Note: the PDK is modified. The flow below ran on IHP SG13G2 with a modified .lib file, in which the cells' delays, pin capacitances and power were randomly rescaled. The results are therefore not those of the original IHP SG13G2. The other PDK files (.lef, .gds, wire RC) are unchanged.

==> src/rtl/cpu_types_pkg.sv <==
// ============================================================================
// Module : cpu_types_pkg
// Brief  : Shared CPU word/register types and memory-stage FSM encoding.
// Rev    : 1.0  initial release
// ============================================================================
`default_nettype none

package cpu_types_pkg;

    localparam int WORD_W = 32;
    localparam int REG_W  = 5;

    typedef logic [WORD_W-1:0] word_t;
    typedef logic [REG_W-1:0]  regbits_t;

    typedef enum logic [1:0] {
        IDLE   = 2'd0,
        ACCESS = 2'd1,
        HALTED = 2'd2
    } memstage_state_t;

    localparam regbits_t RA_REG = 5'd31;

endpackage

`default_nettype wire

==> src/rtl/memory_stage_if.sv <==
// ============================================================================
// Module : memory_stage_if
// Brief  : Execute-side inputs, data-cache handshake and writeback bundle.
// Rev    : 1.0  initial release
// ============================================================================
`default_nettype none

interface memory_stage_if;
    import cpu_types_pkg::*;

    word_t    ex_pc_plus_4, ex_baddr, ex_jaddr, ex_portout, ex_rdat2;
    logic     ex_zero, ex_Branch, ex_bne, ex_Jump, ex_JAL;
    logic     ex_MemtoReg, ex_dREN, ex_dWEN, ex_regWEN, ex_halt;
    regbits_t ex_wsel;

    logic     dhit;
    word_t    dmemload;
    logic     dmemREN, dmemWEN;
    word_t    dmemaddr, dmemstore;

    logic     mem_busy;
    logic     redirect;
    word_t    redirect_addr;

    logic     wb_regWEN, wb_halt;
    regbits_t wb_wsel;
    word_t    wb_wdat;

    modport ms (
        input  ex_pc_plus_4, ex_baddr, ex_jaddr, ex_portout, ex_rdat2,
        input  ex_zero, ex_Branch, ex_bne, ex_Jump, ex_JAL,
        input  ex_MemtoReg, ex_dREN, ex_dWEN, ex_regWEN, ex_halt, ex_wsel,
        input  dhit, dmemload,
        output dmemREN, dmemWEN, dmemaddr, dmemstore,
        output mem_busy, redirect, redirect_addr,
        output wb_regWEN, wb_halt, wb_wsel, wb_wdat
    );

    modport tb (
        output ex_pc_plus_4, ex_baddr, ex_jaddr, ex_portout, ex_rdat2,
        output ex_zero, ex_Branch, ex_bne, ex_Jump, ex_JAL,
        output ex_MemtoReg, ex_dREN, ex_dWEN, ex_regWEN, ex_halt, ex_wsel,
        output dhit, dmemload,
        input  dmemREN, dmemWEN, dmemaddr, dmemstore,
        input  mem_busy, redirect, redirect_addr,
        input  wb_regWEN, wb_halt, wb_wsel, wb_wdat
    );

endinterface

`default_nettype wire

==> src/rtl/memory_stage.sv <==
// ============================================================================
// Module : memory_stage
// Brief  : Pipeline MEM stage: cache request/stall, branch redirect, MEM/WB latch.
// Rev    : 1.0  initial release
// ============================================================================
`default_nettype none

module memory_stage
    import cpu_types_pkg::*;
#(
    parameter int STALL_CNT_W = 16
) (
    input  wire logic                   CLK,
    input  wire logic                   nRST,
    memory_stage_if.ms                  bus,
    output logic [STALL_CNT_W-1:0]      stall_cnt
);

    memstage_state_t          r_state;
    memstage_state_t          w_next_state;
    logic                     w_halted;
    logic                     w_req;
    logic                     w_busy;
    logic                     w_taken;

    logic                     r_wb_regwen;
    logic                     r_wb_halt;
    regbits_t                 r_wb_wsel;
    word_t                    r_wb_wdat;
    logic [STALL_CNT_W-1:0]   r_stall_cnt;

    // Gating with nRST drops an in-flight request the moment reset asserts.
    assign w_halted = (r_state == HALTED);
    assign w_req    = (bus.ex_dREN | bus.ex_dWEN) & ~w_halted & nRST;
    assign w_busy   = w_req & ~bus.dhit;
    assign w_taken  = bus.ex_Branch & (bus.ex_zero ^ bus.ex_bne);

    assign bus.dmemWEN   = w_req & bus.ex_dWEN;
    assign bus.dmemREN   = w_req & bus.ex_dREN & ~bus.ex_dWEN;
    assign bus.dmemaddr  = bus.ex_portout;
    assign bus.dmemstore = bus.ex_rdat2;
    assign bus.mem_busy  = w_busy;

    // A halting instruction suppresses any redirect it also carries.
    assign bus.redirect      = (w_taken | bus.ex_Jump) & ~w_busy & ~w_halted & ~bus.ex_halt;
    assign bus.redirect_addr = w_taken ? bus.ex_baddr : bus.ex_jaddr;

    assign bus.wb_regWEN = r_wb_regwen;
    assign bus.wb_halt   = r_wb_halt;
    assign bus.wb_wsel   = r_wb_wsel;
    assign bus.wb_wdat   = r_wb_wdat;
    assign stall_cnt     = r_stall_cnt;

    always_ff @(posedge CLK or negedge nRST) begin
        if (!nRST) begin
            r_state <= IDLE;
        end else begin
            r_state <= w_next_state;
        end
    end

    always_comb begin
        w_next_state = r_state;
        case (r_state)
            IDLE: begin
                if (bus.ex_halt & ~w_busy) begin
                    w_next_state = HALTED;
                end else if (w_busy) begin
                    w_next_state = ACCESS;
                end
            end
            ACCESS: begin
                if (bus.ex_halt & ~w_busy) begin
                    w_next_state = HALTED;
                end else if (bus.dhit) begin
                    w_next_state = IDLE;
                end
            end
            HALTED: begin
                w_next_state = HALTED;
            end
            default: begin
                w_next_state = IDLE;
            end
        endcase
    end

    always_ff @(posedge CLK or negedge nRST) begin
        if (!nRST) begin
            r_wb_regwen <= 1'b0;
            r_wb_halt   <= 1'b0;
            r_wb_wsel   <= '0;
            r_wb_wdat   <= '0;
        end else if (w_halted) begin
            r_wb_regwen <= 1'b0;
        end else if (w_busy) begin
            r_wb_regwen <= 1'b0;
            r_wb_halt   <= 1'b0;
        end else begin
            r_wb_regwen <= bus.ex_regWEN;
            r_wb_halt   <= bus.ex_halt;
            r_wb_wsel   <= bus.ex_JAL ? RA_REG : bus.ex_wsel;
            r_wb_wdat   <= bus.ex_JAL      ? bus.ex_pc_plus_4 :
                           bus.ex_MemtoReg ? bus.dmemload     : bus.ex_portout;
        end
    end

    always_ff @(posedge CLK or negedge nRST) begin
        if (!nRST) begin
            r_stall_cnt <= '0;
        end else if (w_busy && (r_stall_cnt != {STALL_CNT_W{1'b1}})) begin
            r_stall_cnt <= r_stall_cnt + 1'b1;
        end
    end

endmodule

`default_nettype wire
==> src/flat_wrapper.sv <==
// flat-port wrapper written by rule: the top's interface ports become plain ports
module memory_stage_flat import cpu_types_pkg::*;
#(
    parameter int STALL_CNT_W = 16
)
  (CLK, nRST, stall_cnt, bus_ex_pc_plus_4, bus_ex_baddr, bus_ex_jaddr, bus_ex_portout, bus_ex_rdat2, bus_ex_zero, bus_ex_Branch, bus_ex_bne, bus_ex_Jump, bus_ex_JAL, bus_ex_MemtoReg, bus_ex_dREN, bus_ex_dWEN, bus_ex_regWEN, bus_ex_halt, bus_ex_wsel, bus_dhit, bus_dmemload, bus_dmemREN, bus_dmemWEN, bus_dmemaddr, bus_dmemstore, bus_mem_busy, bus_redirect, bus_redirect_addr, bus_wb_regWEN, bus_wb_halt, bus_wb_wsel, bus_wb_wdat);
  memory_stage_if bus_i ();
  input  wire logic CLK;
  input  wire logic nRST;
  output logic [STALL_CNT_W-1:0] stall_cnt;
  input wire logic [$bits(bus_i.ex_pc_plus_4)-1:0] bus_ex_pc_plus_4;
  input wire logic [$bits(bus_i.ex_baddr)-1:0] bus_ex_baddr;
  input wire logic [$bits(bus_i.ex_jaddr)-1:0] bus_ex_jaddr;
  input wire logic [$bits(bus_i.ex_portout)-1:0] bus_ex_portout;
  input wire logic [$bits(bus_i.ex_rdat2)-1:0] bus_ex_rdat2;
  input wire logic [$bits(bus_i.ex_zero)-1:0] bus_ex_zero;
  input wire logic [$bits(bus_i.ex_Branch)-1:0] bus_ex_Branch;
  input wire logic [$bits(bus_i.ex_bne)-1:0] bus_ex_bne;
  input wire logic [$bits(bus_i.ex_Jump)-1:0] bus_ex_Jump;
  input wire logic [$bits(bus_i.ex_JAL)-1:0] bus_ex_JAL;
  input wire logic [$bits(bus_i.ex_MemtoReg)-1:0] bus_ex_MemtoReg;
  input wire logic [$bits(bus_i.ex_dREN)-1:0] bus_ex_dREN;
  input wire logic [$bits(bus_i.ex_dWEN)-1:0] bus_ex_dWEN;
  input wire logic [$bits(bus_i.ex_regWEN)-1:0] bus_ex_regWEN;
  input wire logic [$bits(bus_i.ex_halt)-1:0] bus_ex_halt;
  input wire logic [$bits(bus_i.ex_wsel)-1:0] bus_ex_wsel;
  input wire logic [$bits(bus_i.dhit)-1:0] bus_dhit;
  input wire logic [$bits(bus_i.dmemload)-1:0] bus_dmemload;
  output wire logic [$bits(bus_i.dmemREN)-1:0] bus_dmemREN;
  output wire logic [$bits(bus_i.dmemWEN)-1:0] bus_dmemWEN;
  output wire logic [$bits(bus_i.dmemaddr)-1:0] bus_dmemaddr;
  output wire logic [$bits(bus_i.dmemstore)-1:0] bus_dmemstore;
  output wire logic [$bits(bus_i.mem_busy)-1:0] bus_mem_busy;
  output wire logic [$bits(bus_i.redirect)-1:0] bus_redirect;
  output wire logic [$bits(bus_i.redirect_addr)-1:0] bus_redirect_addr;
  output wire logic [$bits(bus_i.wb_regWEN)-1:0] bus_wb_regWEN;
  output wire logic [$bits(bus_i.wb_halt)-1:0] bus_wb_halt;
  output wire logic [$bits(bus_i.wb_wsel)-1:0] bus_wb_wsel;
  output wire logic [$bits(bus_i.wb_wdat)-1:0] bus_wb_wdat;
  assign bus_i.ex_pc_plus_4 = bus_ex_pc_plus_4;
  assign bus_i.ex_baddr = bus_ex_baddr;
  assign bus_i.ex_jaddr = bus_ex_jaddr;
  assign bus_i.ex_portout = bus_ex_portout;
  assign bus_i.ex_rdat2 = bus_ex_rdat2;
  assign bus_i.ex_zero = bus_ex_zero;
  assign bus_i.ex_Branch = bus_ex_Branch;
  assign bus_i.ex_bne = bus_ex_bne;
  assign bus_i.ex_Jump = bus_ex_Jump;
  assign bus_i.ex_JAL = bus_ex_JAL;
  assign bus_i.ex_MemtoReg = bus_ex_MemtoReg;
  assign bus_i.ex_dREN = bus_ex_dREN;
  assign bus_i.ex_dWEN = bus_ex_dWEN;
  assign bus_i.ex_regWEN = bus_ex_regWEN;
  assign bus_i.ex_halt = bus_ex_halt;
  assign bus_i.ex_wsel = bus_ex_wsel;
  assign bus_i.dhit = bus_dhit;
  assign bus_i.dmemload = bus_dmemload;
  assign bus_dmemREN = bus_i.dmemREN;
  assign bus_dmemWEN = bus_i.dmemWEN;
  assign bus_dmemaddr = bus_i.dmemaddr;
  assign bus_dmemstore = bus_i.dmemstore;
  assign bus_mem_busy = bus_i.mem_busy;
  assign bus_redirect = bus_i.redirect;
  assign bus_redirect_addr = bus_i.redirect_addr;
  assign bus_wb_regWEN = bus_i.wb_regWEN;
  assign bus_wb_halt = bus_i.wb_halt;
  assign bus_wb_wsel = bus_i.wb_wsel;
  assign bus_wb_wdat = bus_i.wb_wdat;
  memory_stage #(.STALL_CNT_W(STALL_CNT_W)) u_core (.CLK(CLK), .nRST(nRST), .bus(bus_i), .stall_cnt(stall_cnt));
endmodule
==> config.mk <==
export PLATFORM = ihp-sg13g2
export DESIGN_NAME = memory_stage_flat
export DESIGN_NICKNAME = d
export VERILOG_FILES = /design/src/rtl/cpu_types_pkg.sv /design/src/rtl/memory_stage_if.sv /design/src/rtl/memory_stage.sv /design/src/flat_wrapper.sv
export SDC_FILE = /design/constraint.sdc
export NUM_CORES = 1
export LEC_CHECK = 0
export BUFFER_PORTS_ARGS = -buffer_cell sg13g2_buf_2
export CELL_PAD_IN_SITES_DETAIL_PLACEMENT = 0
export CELL_PAD_IN_SITES_GLOBAL_PLACEMENT = 2
export CORE_MARGIN = 20
export CORE_UTILIZATION = 21
export DETAILED_ROUTE_END_ITERATION = 10
export LIB_FILES = /design/modified/sg13g2_stdcell_typ_1p20V_25C.lib
export PLACE_DENSITY = 0.83
export SLEW_MARGIN = 20
export SYNTH_ARGS = -nofsm -noshare
export SYNTH_HDL_FRONTEND = slang
export SYNTH_SLANG_ARGS = --single-unit
export TNS_END_PERCENT = 10
==> constraint.sdc <==
create_clock -name CLK -period 1.4 [get_ports CLK]
set_clock_uncertainty 0.2 [all_clocks]
set_input_delay 0 -clock CLK [delete_from_list [all_inputs] [get_ports CLK]]
set_output_delay 0 -clock CLK [all_outputs]
set_load 0.05 [all_outputs]
==> ihp-sg13g2_excerpts/config.mk <==
# From ihp-sg13g2/config.mk (excerpt)
# A value set with ?= is a default, which the design's own settings replace.
export DONT_USE_CELLS += \
sg13g2_lgcp_1 \
sg13g2_sighold \
sg13g2_slgcp_1 \
sg13g2_dfrbp_2
export IO_PLACER_V ?= Metal2
export IO_PLACER_H ?= Metal3
export CORE_MARGIN ?= 17.5
export PLACE_DENSITY ?= 0.65
export MIN_ROUTING_LAYER    ?= Metal2
export MAX_ROUTING_LAYER    ?= Metal5
==> ihp-sg13g2_excerpts/tech.lef <==
# From ihp-sg13g2/lef/sg13g2_tech.lef (excerpt)
LAYER Metal2
  TYPE ROUTING ;
  DIRECTION VERTICAL ;
  PITCH 0.48 ;
  WIDTH 0.20 ;
END Metal2
LAYER Metal3
  TYPE ROUTING ;
  DIRECTION HORIZONTAL ;
  PITCH 0.42 ;
  WIDTH 0.20 ;
END Metal3
LAYER Metal4
  TYPE ROUTING ;
  DIRECTION VERTICAL ;
  PITCH 0.48 ;
  WIDTH 0.20 ;
END Metal4
LAYER Metal5
  TYPE ROUTING ;
  DIRECTION HORIZONTAL ;
  PITCH 0.42 ;
  WIDTH 0.20 ;
END Metal5
# From ihp-sg13g2/lef/sg13g2_stdcell.lef (excerpt)
SITE CoreSite
  CLASS CORE ;
  SIZE 0.48 BY 3.78 ;
END CoreSite
==> ihp-sg13g2_excerpts/setRC.tcl <==
# From ihp-sg13g2/setRC.tcl (excerpt)
# Resistance in kohm and capacitance in pF, per um of wire. Final timing uses extracted values instead.
set_layer_rc -layer Metal2 -resistance 2.53519E-03 -capacitance 1.69121E-04
set_layer_rc -layer Metal3 -resistance 1.54329E-03 -capacitance 1.82832E-04
set_layer_rc -layer Metal4 -resistance 6.31424E-04 -capacitance 1.66454E-04
set_layer_rc -layer Metal5 -resistance 6.84051E-04 -capacitance 8.57431E-05
set_wire_rc -signal -resistance 2.07259E-03 -capacitance 1.73072E-04
set_wire_rc -clock -resistance 2.48603E-03 -capacitance 1.44812E-04
==> ihp-sg13g2_excerpts/modified/cells.lib <==
/* Modified .lib (not the original IHP SG13G2 values) */
/* Excerpt of the modified library that the flow read. Cells: for some kinds of gate, the type with
   the most instances after synthesis. Some cells of the worst setup path after layout are included.
   Some of that path's arcs have their delay table, with only the index points near the path's slews
   and loads. Further tables are examples, with their first few index points only. Other cells,
   attributes and tables are omitted. */
/* /design/modified/sg13g2_stdcell_typ_1p20V_25C.lib (modified) */
library (sg13g2_stdcell_typ_1p20V_25C) {
  delay_model : table_lookup;
  capacitive_load_unit (1,pf);
  leakage_power_unit : "1pW";
  time_unit : "1ns";
  voltage_unit : "1V";
  nom_voltage : 1.2;
  power_lut_template (POWER_7x7ds1) {
    variable_1 : input_transition_time;
    variable_2 : total_output_net_capacitance;
  }
  lu_table_template (TIMING_DELAY_7x7ds1) {
    variable_1 : input_net_transition;
    variable_2 : total_output_net_capacitance;
  }
  power_lut_template (passive_POWER_7x1ds1) {
    variable_1 : input_transition_time;
  }
  cell (sg13g2_a21oi_1) {
    area : 9.072;
    cell_leakage_power : 138.517;
    pin (Y) {
      direction : "output";
      function : "!((A1*A2)+B1)";
      timing () {
        related_pin : "A2";
        timing_sense : negative_unate;
        timing_type : combinational;
        cell_fall (TIMING_DELAY_7x7ds1) {
          index_1 ("0.174, 0.3294");
          index_2 ("0.001, 0.0234");
          values ( \
            "0.0557881, 0.126833", \
            "0.0718495, 0.159367" \
          );
        }
      }
      internal_power () {
        related_pin : "B1";
        rise_power (POWER_7x7ds1) {
          index_1 ("0.0186, 0.0966");
          index_2 ("0.001, 0.0234");
          values ( \
            "0.00268983, 0.00322651", \
            "0.00261853, 0.00292801" \
          );
        }
      }
    }
    pin (A1) {
      direction : "input";
      capacitance : 0.0030742;
    }
    pin (A2) {
      direction : "input";
      capacitance : 0.00311048;
    }
    pin (B1) {
      direction : "input";
      capacitance : 0.00293586;
    }
  }
  cell (sg13g2_and2_1) {
    area : 9.072;
    cell_leakage_power : 305.494;
    pin (X) {
      direction : "output";
      function : "(A*B)";
    }
    pin (A) {
      direction : "input";
      capacitance : 0.00213575;
    }
    pin (B) {
      direction : "input";
      capacitance : 0.00213034;
    }
  }
  cell (sg13g2_and2_2) {
    area : 10.8864;
    pin (X) {
      direction : "output";
      function : "(A*B)";
      timing () {
        related_pin : "A";
        timing_sense : positive_unate;
        timing_type : combinational;
        cell_rise (TIMING_DELAY_7x7ds1) {
          index_1 ("0.0186, 0.0966, 0.174");
          index_2 ("0.001, 0.0468");
          values ( \
            "0.0787975, 0.153511", \
            "0.113704, 0.189226", \
            "0.138688, 0.216037" \
          );
        }
      }
    }
    pin (A) {
      direction : "input";
      capacitance : 0.00213246;
    }
    pin (B) {
      direction : "input";
      capacitance : 0.0021447;
    }
  }
  cell (sg13g2_buf_1) {
    area : 7.2576;
    cell_leakage_power : 217.324;
    pin (X) {
      direction : "output";
      function : "A";
      internal_power () {
        related_pin : "A";
        rise_power (POWER_7x7ds1) {
          index_1 ("0.0186, 0.0966");
          index_2 ("0.001, 0.0234, 0.039");
          values ( \
            "0.00640015, 0.00685935, 0.00684756", \
            "0.00609622, 0.0064726, 0.00655862" \
          );
        }
      }
    }
    pin (A) {
      direction : "input";
      capacitance : 0.00178808;
    }
  }
  cell (sg13g2_dfrbpq_1) {
    area : 48.9888;
    cell_leakage_power : 643.25;
    pin (Q) {
      direction : "output";
      function : "IQ";
      timing () {
        related_pin : "CLK";
        timing_sense : non_unate;
        timing_type : rising_edge;
        cell_rise (TIMING_DELAY_7x7ds1) {
          index_1 ("0.0186, 0.0966, 0.174");
          index_2 ("0.001, 0.0234");
          values ( \
            "0.140681, 0.1994", \
            "0.174495, 0.233732", \
            "0.197597, 0.256725" \
          );
        }
      }
    }
    pin (CLK) {
      direction : "input";
      capacitance : 0.00224344;
      internal_power () {
        rise_power (passive_POWER_7x1ds1) {
          index_1 ("0.0186, 0.0966");
          values ( \
            "0.00905838, 0.00874161" \
          );
        }
      }
    }
    pin (D) {
      direction : "input";
      capacitance : 0.00114989;
    }
    pin (RESET_B) {
      direction : "input";
      capacitance : 0.00412019;
    }
    ff (IQ,IQN) {
      clear : "RESET_B'";
      clocked_on : "CLK";
      next_state : "D";
    }
  }
  cell (sg13g2_dlygate4sd3_1) {
    area : 16.3296;
    pin (X) {
      direction : "output";
      function : "A";
      timing () {
        related_pin : "A";
        timing_sense : positive_unate;
        timing_type : combinational;
        cell_fall (TIMING_DELAY_7x7ds1) {
          index_1 ("0.0186, 0.0966");
          index_2 ("0.001, 0.0234");
          values ( \
            "0.330216, 0.402088", \
            "0.369909, 0.441759" \
          );
        }
      }
    }
    pin (A) {
      direction : "input";
      capacitance : 0.00118638;
    }
  }
  cell (sg13g2_inv_1) {
    area : 5.4432;
    cell_leakage_power : 100.175;
    pin (Y) {
      direction : "output";
      function : "!(A)";
      timing () {
        related_pin : "A";
        timing_sense : negative_unate;
        timing_type : combinational;
        cell_rise (TIMING_DELAY_7x7ds1) {
          index_1 ("0.0186, 0.0966, 0.174");
          index_2 ("0.001, 0.0234");
          values ( \
            "0.0199478, 0.08235", \
            "0.0386384, 0.123558", \
            "0.0479755, 0.156199" \
          );
        }
      }
    }
    pin (A) {
      direction : "input";
      capacitance : 0.00255203;
    }
  }
  cell (sg13g2_mux2_1) {
    area : 18.144;
    cell_leakage_power : 374.435;
    pin (X) {
      direction : "output";
      function : "(!S*A0)+(S*A1)";
      timing () {
        related_pin : "A0";
        timing_sense : positive_unate;
        timing_type : combinational;
        cell_rise (TIMING_DELAY_7x7ds1) {
          index_1 ("0.0186, 0.0966");
          index_2 ("0.001, 0.0234");
          values ( \
            "0.0489904, 0.092782", \
            "0.0710123, 0.11501" \
          );
        }
      }
    }
    pin (A0) {
      direction : "input";
      capacitance : 0.00222444;
    }
    pin (A1) {
      direction : "input";
      capacitance : 0.00230769;
    }
    pin (S) {
      direction : "input";
      capacitance : 0.00404025;
    }
  }
  cell (sg13g2_nand2_1) {
    area : 7.2576;
    cell_leakage_power : 113.744;
    pin (Y) {
      direction : "output";
      function : "!(A*B)";
    }
    pin (A) {
      direction : "input";
      capacitance : 0.00242418;
    }
    pin (B) {
      direction : "input";
      capacitance : 0.00250162;
    }
  }
  cell (sg13g2_nand4_1) {
    area : 10.8864;
    pin (Y) {
      direction : "output";
      function : "!(A*B*C*D)";
      timing () {
        related_pin : "A";
        timing_sense : negative_unate;
        timing_type : combinational;
        cell_fall (TIMING_DELAY_7x7ds1) {
          index_1 ("0.0186, 0.0966");
          index_2 ("0.001, 0.0234");
          values ( \
            "0.0411424, 0.170071", \
            "0.0599643, 0.194041" \
          );
        }
      }
    }
    pin (A) {
      direction : "input";
      capacitance : 0.00241167;
    }
    pin (B) {
      direction : "input";
      capacitance : 0.00252869;
    }
    pin (C) {
      direction : "input";
      capacitance : 0.00254442;
    }
    pin (D) {
      direction : "input";
      capacitance : 0.00251945;
    }
  }
  cell (sg13g2_nor2_1) {
    area : 7.2576;
    pin (Y) {
      direction : "output";
      function : "!(A+B)";
      timing () {
        related_pin : "B";
        timing_sense : negative_unate;
        timing_type : combinational;
        cell_rise (TIMING_DELAY_7x7ds1) {
          index_1 ("0.0186, 0.0966");
          index_2 ("0.001, 0.0234, 0.039");
          values ( \
            "0.0326082, 0.154453, 0.237339", \
            "0.0536528, 0.186933, 0.269911" \
          );
        }
      }
    }
    pin (A) {
      direction : "input";
      capacitance : 0.00246295;
    }
    pin (B) {
      direction : "input";
      capacitance : 0.00236444;
    }
  }
  cell (sg13g2_nor3_1) {
    area : 9.072;
    cell_leakage_power : 154.036;
    pin (Y) {
      direction : "output";
      function : "!(A+B+C)";
    }
    pin (A) {
      direction : "input";
      capacitance : 0.00243889;
    }
    pin (B) {
      direction : "input";
      capacitance : 0.00244803;
    }
    pin (C) {
      direction : "input";
      capacitance : 0.002348;
    }
  }
  cell (sg13g2_nor4_2) {
    area : 21.7728;
    pin (Y) {
      direction : "output";
      function : "!(A+B+C+D)";
      timing () {
        related_pin : "C";
        timing_sense : negative_unate;
        timing_type : combinational;
        cell_rise (TIMING_DELAY_7x7ds1) {
          index_1 ("0.0966, 0.174");
          index_2 ("0.001, 0.0468, 0.078");
          values ( \
            "0.105952, 0.361219, 0.531419", \
            "0.120594, 0.383564, 0.553984" \
          );
        }
      }
    }
    pin (A) {
      direction : "input";
      capacitance : 0.00466469;
    }
    pin (B) {
      direction : "input";
      capacitance : 0.0046309;
    }
    pin (C) {
      direction : "input";
      capacitance : 0.00459437;
    }
    pin (D) {
      direction : "input";
      capacitance : 0.00448252;
    }
  }
  cell (sg13g2_o21ai_1) {
    area : 9.072;
    cell_leakage_power : 141.837;
    pin (Y) {
      direction : "output";
      function : "!((A1+A2)*B1)";
      timing () {
        related_pin : "A1";
        timing_sense : negative_unate;
        timing_type : combinational;
        cell_rise (TIMING_DELAY_7x7ds1) {
          index_1 ("0.0186, 0.0966, 0.174");
          index_2 ("0.001, 0.0234, 0.039");
          values ( \
            "0.0454522, 0.152066, 0.225069", \
            "0.0648368, 0.174102, 0.247297", \
            "0.0774411, 0.19296, 0.266423" \
          );
        }
      }
    }
    pin (A1) {
      direction : "input";
      capacitance : 0.00330412;
    }
    pin (A2) {
      direction : "input";
      capacitance : 0.00327379;
    }
    pin (B1) {
      direction : "input";
      capacitance : 0.00314544;
    }
  }
  cell (sg13g2_or2_1) {
    area : 9.072;
    cell_leakage_power : 132.129;
    pin (X) {
      direction : "output";
      function : "(A+B)";
      timing () {
        related_pin : "A";
        timing_sense : positive_unate;
        timing_type : combinational;
        cell_rise (TIMING_DELAY_7x7ds1) {
          index_1 ("0.0186, 0.0966, 0.174");
          index_2 ("0.001, 0.0234");
          values ( \
            "0.032129, 0.0697344", \
            "0.0533123, 0.091216", \
            "0.0669733, 0.105372" \
          );
        }
      }
    }
    pin (A) {
      direction : "input";
      capacitance : 0.00246875;
    }
    pin (B) {
      direction : "input";
      capacitance : 0.00229712;
    }
  }
  cell (sg13g2_xor2_1) {
    area : 14.5152;
    cell_leakage_power : 264.288;
    pin (X) {
      direction : "output";
      function : "(A^B)";
      timing () {
        related_pin : "A";
        timing_sense : non_unate;
        timing_type : combinational;
        cell_rise (TIMING_DELAY_7x7ds1) {
          index_1 ("0.0186, 0.0966, 0.174");
          index_2 ("0.001, 0.0234, 0.039");
          values ( \
            "0.0387593, 0.12584, 0.185482", \
            "0.0576441, 0.147686, 0.207522", \
            "0.069201, 0.166076, 0.226412" \
          );
        }
      }
    }
    pin (A) {
      direction : "input";
      capacitance : 0.00528565;
    }
    pin (B) {
      direction : "input";
      capacitance : 0.00472476;
    }
  }
}
The following results are with the modified .lib, not the original.
# Word level (Yosys, flattened, before mapping)
# Index checks and enable logic that the tools add are counted.
[word_totals]
output_inout_bits = 155
elab_cells = 47
regBits = 57
[op_classes]
n_eq_ne = 5
n_mux = 12
add_sub_neg = 1
bitwise = 19
n_reduce_logical = 4
[op_table]
columns = ["op", "n"]
rows = [
  ["32-bit 2-to-1 mux", 3],
  ["16-bit by 1-bit adder with 16-bit output (second input constant)", 1],
  ["16-bit != test (second input constant)", 1],
  ["1-bit bitwise AND", 11],
  ["2-bit 2-to-1 mux", 4],
  ["2-bit one-hot mux with 3 select lines", 1],
  ["5-bit 2-to-1 mux", 1],
  ["1-bit NOT", 5],
  ["2-bit AND reduction", 2],
  ["1-bit 2-to-1 mux", 3],
  ["3-bit by 1-bit != test with 1-bit output (second input constant)", 1],
  ["3-bit by 2-bit != test with 1-bit output (second input constant)", 1],
  ["2-bit by 1-bit equality test with 1-bit output (second input constant)", 1],
  ["2-bit equality test (second input constant)", 1],
  ["2-bit logical NOT", 1],
  ["1-bit OR", 2],
  ["1-bit logical AND", 1],
  ["1-bit bitwise XOR", 1],
]

# Depth between registers and ports, before layout
[depth]
word_depth = 9
depth_mapped = 9
ltp_nobuf = 6

# Worst setup path before layout
# OpenSTA, ideal clock, no wires.
[synth_path]
path_type = "register to register"
start = "register u_core.r_state[0]"
end = "register u_core.r_stall_cnt[7], in the netlist u_core.stall_cnt[7]"
setup_ns = 0.112
required_time_ns = 1.088
period_less_slack_ns = 1.256
t_arrival_ns = 0.944
setup_slack_ns = 0.144
path_stages_with_launch = 9
cell_sequence = "dfrbpq_1 -> nand2b_1 -> buf_8 -> nand4_1 -> buf_4 -> inv_1 -> and4_1 -> nor2b_1 -> a21oi_1"
[synth_via]
elab_chain_len = 6
[synth_lines]
columns = ["item", "line", "source"]
rows = [
  ["start: declaration", "memory_stage.sv:19", "memstage_state_t r_state;"],
  ["start signal: assignment", "memory_stage.sv:58", "r_state <= w_next_state;"],
  ["2-bit equality test", "memory_stage.sv:33", "assign w_halted = (r_state == HALTED);"],
  ["1-bit NOT (no source line)", "n/a", ""],
  ["1-bit bitwise AND (2 in a row)", "memory_stage.sv:34", "assign w_req = (bus.ex_dREN | bus.ex_dWEN) & ~w_halted & nRST;"],
  ["1-bit bitwise AND", "memory_stage.sv:35", "assign w_busy = w_req & ~bus.dhit;"],
  ["via bus_mem_busy", "flat_wrapper.sv:33", "output wire logic [$bits(bus_i.mem_busy)-1:0] bus_mem_busy;"],
  ["1-bit logical AND", "memory_stage.sv:111", "end else if (w_busy && (r_stall_cnt != {STALL_CNT_W{1'b1}})) begin"],
  ["end signal: assignment", "memory_stage.sv:112", "r_stall_cnt <= r_stall_cnt + 1'b1;"],
  ["end: declaration", "memory_stage.sv:30", "logic [STALL_CNT_W-1:0] r_stall_cnt;"],
]
# The timed path passes the listed nets, and every way through them passes these cells.
# A chain may end at the register's enable or synchronous reset.

# Worst setup path in the final report
[layout_path]
start = "register u_core.r_stall_cnt[1], in the netlist u_core.stall_cnt[1]"
end = "register u_core.r_stall_cnt[13], in the netlist u_core.stall_cnt[13]"
[layout_via]
elab_chain_len = 2
word_cells_on_any_way = 3
classes_between = "1 x add/sub; 1 x eq/ne; 1 x reduce/logical"
[layout_lines]
columns = ["item"]
rows = [
  ["branches (longest 2 deep; another with 16-bit by 1-bit adder with 16-bit output)"],
]
# Several ways; the timed one is not identified.

# Use of the excerpt's cells after synthesis
[synth_cell_usage]
columns = ["cell", "n", "area_um2"]
rows = [
  ["buf_1", 89, 645.9],
  ["a21oi_1", 77, 698.5],
  ["nand2_1", 74, 537.1],
  ["dfrbpq_1", 57, 2792.4],
  ["mux2_1", 35, 635.0],
  ["o21ai_1", 35, 317.5],
  ["inv_1", 13, 70.8],
  ["nor3_1", 9, 81.6],
  ["and2_1", 6, 54.4],
  ["xor2_1", 4, 58.1],
  ["nand4_1", 4, 43.5],
  ["nor2_1", 4, 29.0],
  ["or2_1", 3, 27.2],
  ["nor4_2", 1, 21.8],
  ["types not in the excerpt (12)", 53, 557.0],
  ["all cells", 464, 6569.9],
]

# Slew, load and delay along the final worst setup path
# With extracted wires. A load is pins plus wire; the timer also models wire resistance, so a delay can differ from the table's value at that load.
[layout_path_start]
path_type = "register to register"
launch_clk_at_ns = 0.2457
[layout_path_arcs]
columns = ["cell", "arc", "edge_in_out", "wire_delay_in_ns", "input_transition_ns", "load_pF", "arc_delay_ns", "out_arrival_ns"]
rows = [
  ["dfrbpq_1", "CLK -> Q", "rise -> rise", 0.0000, 0.0226, 0.0132, 0.1743, 0.4200],
  ["and2_2", "A -> X", "rise -> rise", 0.0001, 0.0560, 0.0138, 0.1166, 0.5367],
  ["nand4_1", "A -> Y", "rise -> fall", 0.0001, 0.0439, 0.0111, 0.1061, 0.6429],
  ["nor4_2", "C -> Y", "fall -> rise", 0.0001, 0.1114, 0.0179, 0.2032, 0.8463],
  ["a21oi_1", "A2 -> Y", "rise -> fall", 0.0004, 0.1924, 0.0030, 0.0643, 0.9109],
  ["dlygate4sd3_1", "A -> X", "fall -> fall", 0.0000, 0.0356, 0.0039, 0.3481, 1.2590],
  ["nor2_1", "B -> Y", "fall -> rise", 0.0000, 0.0362, 0.0022, 0.0438, 1.3028],
]
[layout_capture]
t_arrival_ns = 1.3028
required_time_ns = 1.3366
setup_slack_ns = 0.0337

The following results are with the modified .lib, not the original.
==> qor.csv <==
stage,metric,value,unit
timing,clock.fmax,732,MHz
global_routing,grt_max_degree,17,
die,dieArea,0.0470,mm²
cts,cts_root_buf,buf_8,
synth,ys_warn_count,1,
cts,clockBufferDepth,2,
power_and_ir_drop,swShare,0.326,
route,via_per_inst,5.11,
critical_path,crit_chain,"and2_2, nand4_1, nor4_2, a21oi_1, dlygate4sd3_1, nor2_1",
synth,synth_cells,464,
cts,cts_max_level,4,
layout,syn_to_final_growth,85.4,%
route,dr_total_vias,4591,
timing,min_period,1.37,ns
timing,whs,-0.00791,ns
critical_path,cp-start-kind,register,
power_and_ir_drop,peakVddDrop,8350,µV
timing,setup_viol,0,
timing,hold_viol,2,
critical_path,arrival,1.30,ns
critical_path,required,1.34,ns
placed_design,port_buffers,300,
synth,yosysTopAreaCell,dfrbpq_1,
route,ant_nets,0,
route,drt-initial-drc-count,146,
critical_path,crit_family,simple AND/OR/NAND/NOR gates,
timing,fanout_violations,1,
power_and_ir_drop,p_seq_frac,0.314,
global_routing,grt_pass1_wl,37800,µm
critical_path,crit_slowest_cell,dlygate4sd3_1,
timing,rsz0062_at_grt,true,
die,initial_utilization,0.214,
cts,clk_latency,0.25,ns
min_path,hp-class,primary input to output port,
status,status,"complete, but fails checks",
critical_path,critPathBufInv,1,
global_routing,antenna_found_initial,0,
power_and_ir_drop,p_leak,1.82,µW
route,drcViolationCount,0,
placed_design,place.gp.congestion,0.661,
layout,fin_nets,1104,
timing,setup_tns,0,ns
placed_design,dpl-instance-area,0.00903,mm²
synth,syn_avg_cell_area,14.2,µm²
die,core_area,0.0307,mm²
route,wirelength_metal2,13200,µm
cts,clkTransAtPathRegs,0.02,ns
critical_path,worst_setup_path_end_kind,register,
power_and_ir_drop,clkPwrFrac,0.298,
power_and_ir_drop,p_int,5580,µW
critical_path,path_class,register to register,
timing,min_period_over_period,0.976,
power_and_ir_drop,powerDensity,680,mW/mm²
synth,synth_seq_cells,57,
global_routing,grtUsageTotal,0.0727,
status,violations,"hold timing, fanout limit",
die,nWellTaps,0,
route,wl_metal4,432,µm
die,die_w,217,µm
critical_path,slowest_delay,0.35,ns
route,wire_per_inst,29.4,µm
global_routing,grt_pass1_vias,4798,
cts,cts_tree,built,
placed_design,post-dp-hpwl,19600,µm
cts,cts_buffers,17,
layout,final_area,0.0122,mm²
route,wl_metal3,12800,µm
synth,synth_cell_type_count,26,
die,rows,46,
run,max_cap_viol_count,0,
timing,slew_viol_final,0,
critical_path,crit_fanout,4,
synth,syn_area,0.00657,mm²
synth,syn_nets,674,
die,die_y,217,µm
global_routing,grt_overflow_total,0,
layout,drive_above_1_share,0.364,
route,totalWireLength,26400,µm
synth,synth-seq-area-share,0.425,
timing,worst_slew_margin_rel,0.889,
die,num_io_pins,365,
cts,clock_sinks,57,
route,drtPass1Iterations,4,
synth,synth_top_area_share,0.425,
timing,worst_pin_slew,0.278,ns
layout,antenna_cells,0,
power_and_ir_drop,p_comb_frac,0.388,
power_and_ir_drop,p_switching,2700,µW
synth,synth_area_leaders,"dfrbpq_1 (43%), a21oi_1 (11%), buf_1 (9.8%)",
flip-flops by register name, summed over array words and instances, names as in the netlist:
name / cells
u_core.bus.wb_regWEN: 1
u_core.r_state: 2
u_core.bus.wb_halt: 1
u_core.stall_cnt: 16
u_core.bus.wb_wdat: 32
u_core.bus.wb_wsel: 5
power by group through the flow:
stage,clock network [µW],registers (µW),logic (µW)
2_1_floorplan,0,3460,1010
3_3_place_gp,0,2600,2830
3_5_place_dp,0,2620,2830
4_1_cts,2520,2610,3240
5_1_grt,2610,2650,3440
6_report,2470,2600,3210
stage by stage:
stage / setup slack [ns] / std cells / hold slack (ns) / power (µW) / util
floorplan: 0.144 / 464 / -0.148 / 4470 / -
detailed placement: 0.196 / 730 / -0.200 / 5450 / 0.294
global placement: 0.217 / 730 / -0.200 / 5430 / 0.294
global route: -0.0210 / 899 / 0.00714 / 8710 / 0.397
CTS: 0.0169 / 897 / 0.00207 / 8360 / 0.396
finish: 0.0337 / 899 / -0.00791 / 8280 / 0.397
layout by cell type (no fill, tap or decap), types with 20 or more instances in the layout:
| cell | instances |
|---|---|
| buf_2 | 306 |
| dlygate4sd3_1 | 143 |
| a21oi_1 | 77 |
| o21ai_1 | 35 |
| mux2_1 | 35 |
| nand2_1 | 74 |
| buf_1 | 53 |
| dfrbpq_1 | 56 |
| nand2b_1 | 33 |
| inv_1 | 20 |
cells in the mapped netlist:
master    number
and3_1         3
nand2_1       74
mux2_1        35
nor4_2         1
o21ai_1       35
xor2_1         4
a21oi_1       77
nand3_1        3
nor3_1         9
and4_1         4
buf_8          1
a22oi_1        1
buf_1         89
inv_1         13
nor2_1         4
buf_4          1
a21o_1         1
dfrbpq_1      57
nand4_1        4
nor4_1         1
buf_2          1
nor2b_1        1
or2_1          3
and2_1         6
nand2b_1      33
xnor2_1        3
cell families after synthesis:
kind of cell / count (synthesis) / synth area share
AOI/OAI and AO/OA: 114 / 0.158
xor gates and xnor gates: 7 / 0.0155
DFF: 57 / 0.425
muxes: 35 / 0.0967
buffers and inverters: 105 / 0.116
and+or+nand+nor: 146 / 0.188
repair_timing:
action | in CTS | in global routing
setup buffers | 0 | 2
setup endpoints to repair | 0 | 2
hold endpoints to repair | 123 | 0
hold buffers | 143 | 0
gates resized for setup | 0 | 4
routing by layer:
metal   vias to the layer above  part of all wire  track usage
Metal1                     2408                 -            -
Metal4                        2             0.016     0.000561
Metal3                       71              0.48        0.123
Metal5                        -           0.00027            0
Metal2                     2110              0.50        0.173
final timing paths:
path                                        start                endpoint  slack (ns)  depth (start not counted)
hold reg to reg            u_core.bus.wb_wdat[15]  u_core.bus.wb_wdat[15]        0.03                          2
setup reg to reg              u_core.stall_cnt[1]    u_core.stall_cnt[13]        0.03                          6
max in group asynchronous                    nRST  u_core.bus.wb_wdat[16]        0.34                          5
setup / recovery              u_core.stall_cnt[1]    u_core.stall_cnt[13]        0.03                          6
hold / removal                 bus_ex_portout[20]        bus_dmemaddr[20]      -0.008                          2
min in group asynchronous                    nRST    u_core.bus.wb_regWEN        0.18                          3
final cells by class:
cell class	instances	area, µm²
clock inverters	7	38.1
flip-flops and latches	57	2790
repair buffers	503	5510
clock buffers	17	749
multi-input cells	302	3020
inverters	13	70.8
fillers	1897	18500
(Power assumes the default switching activity.)
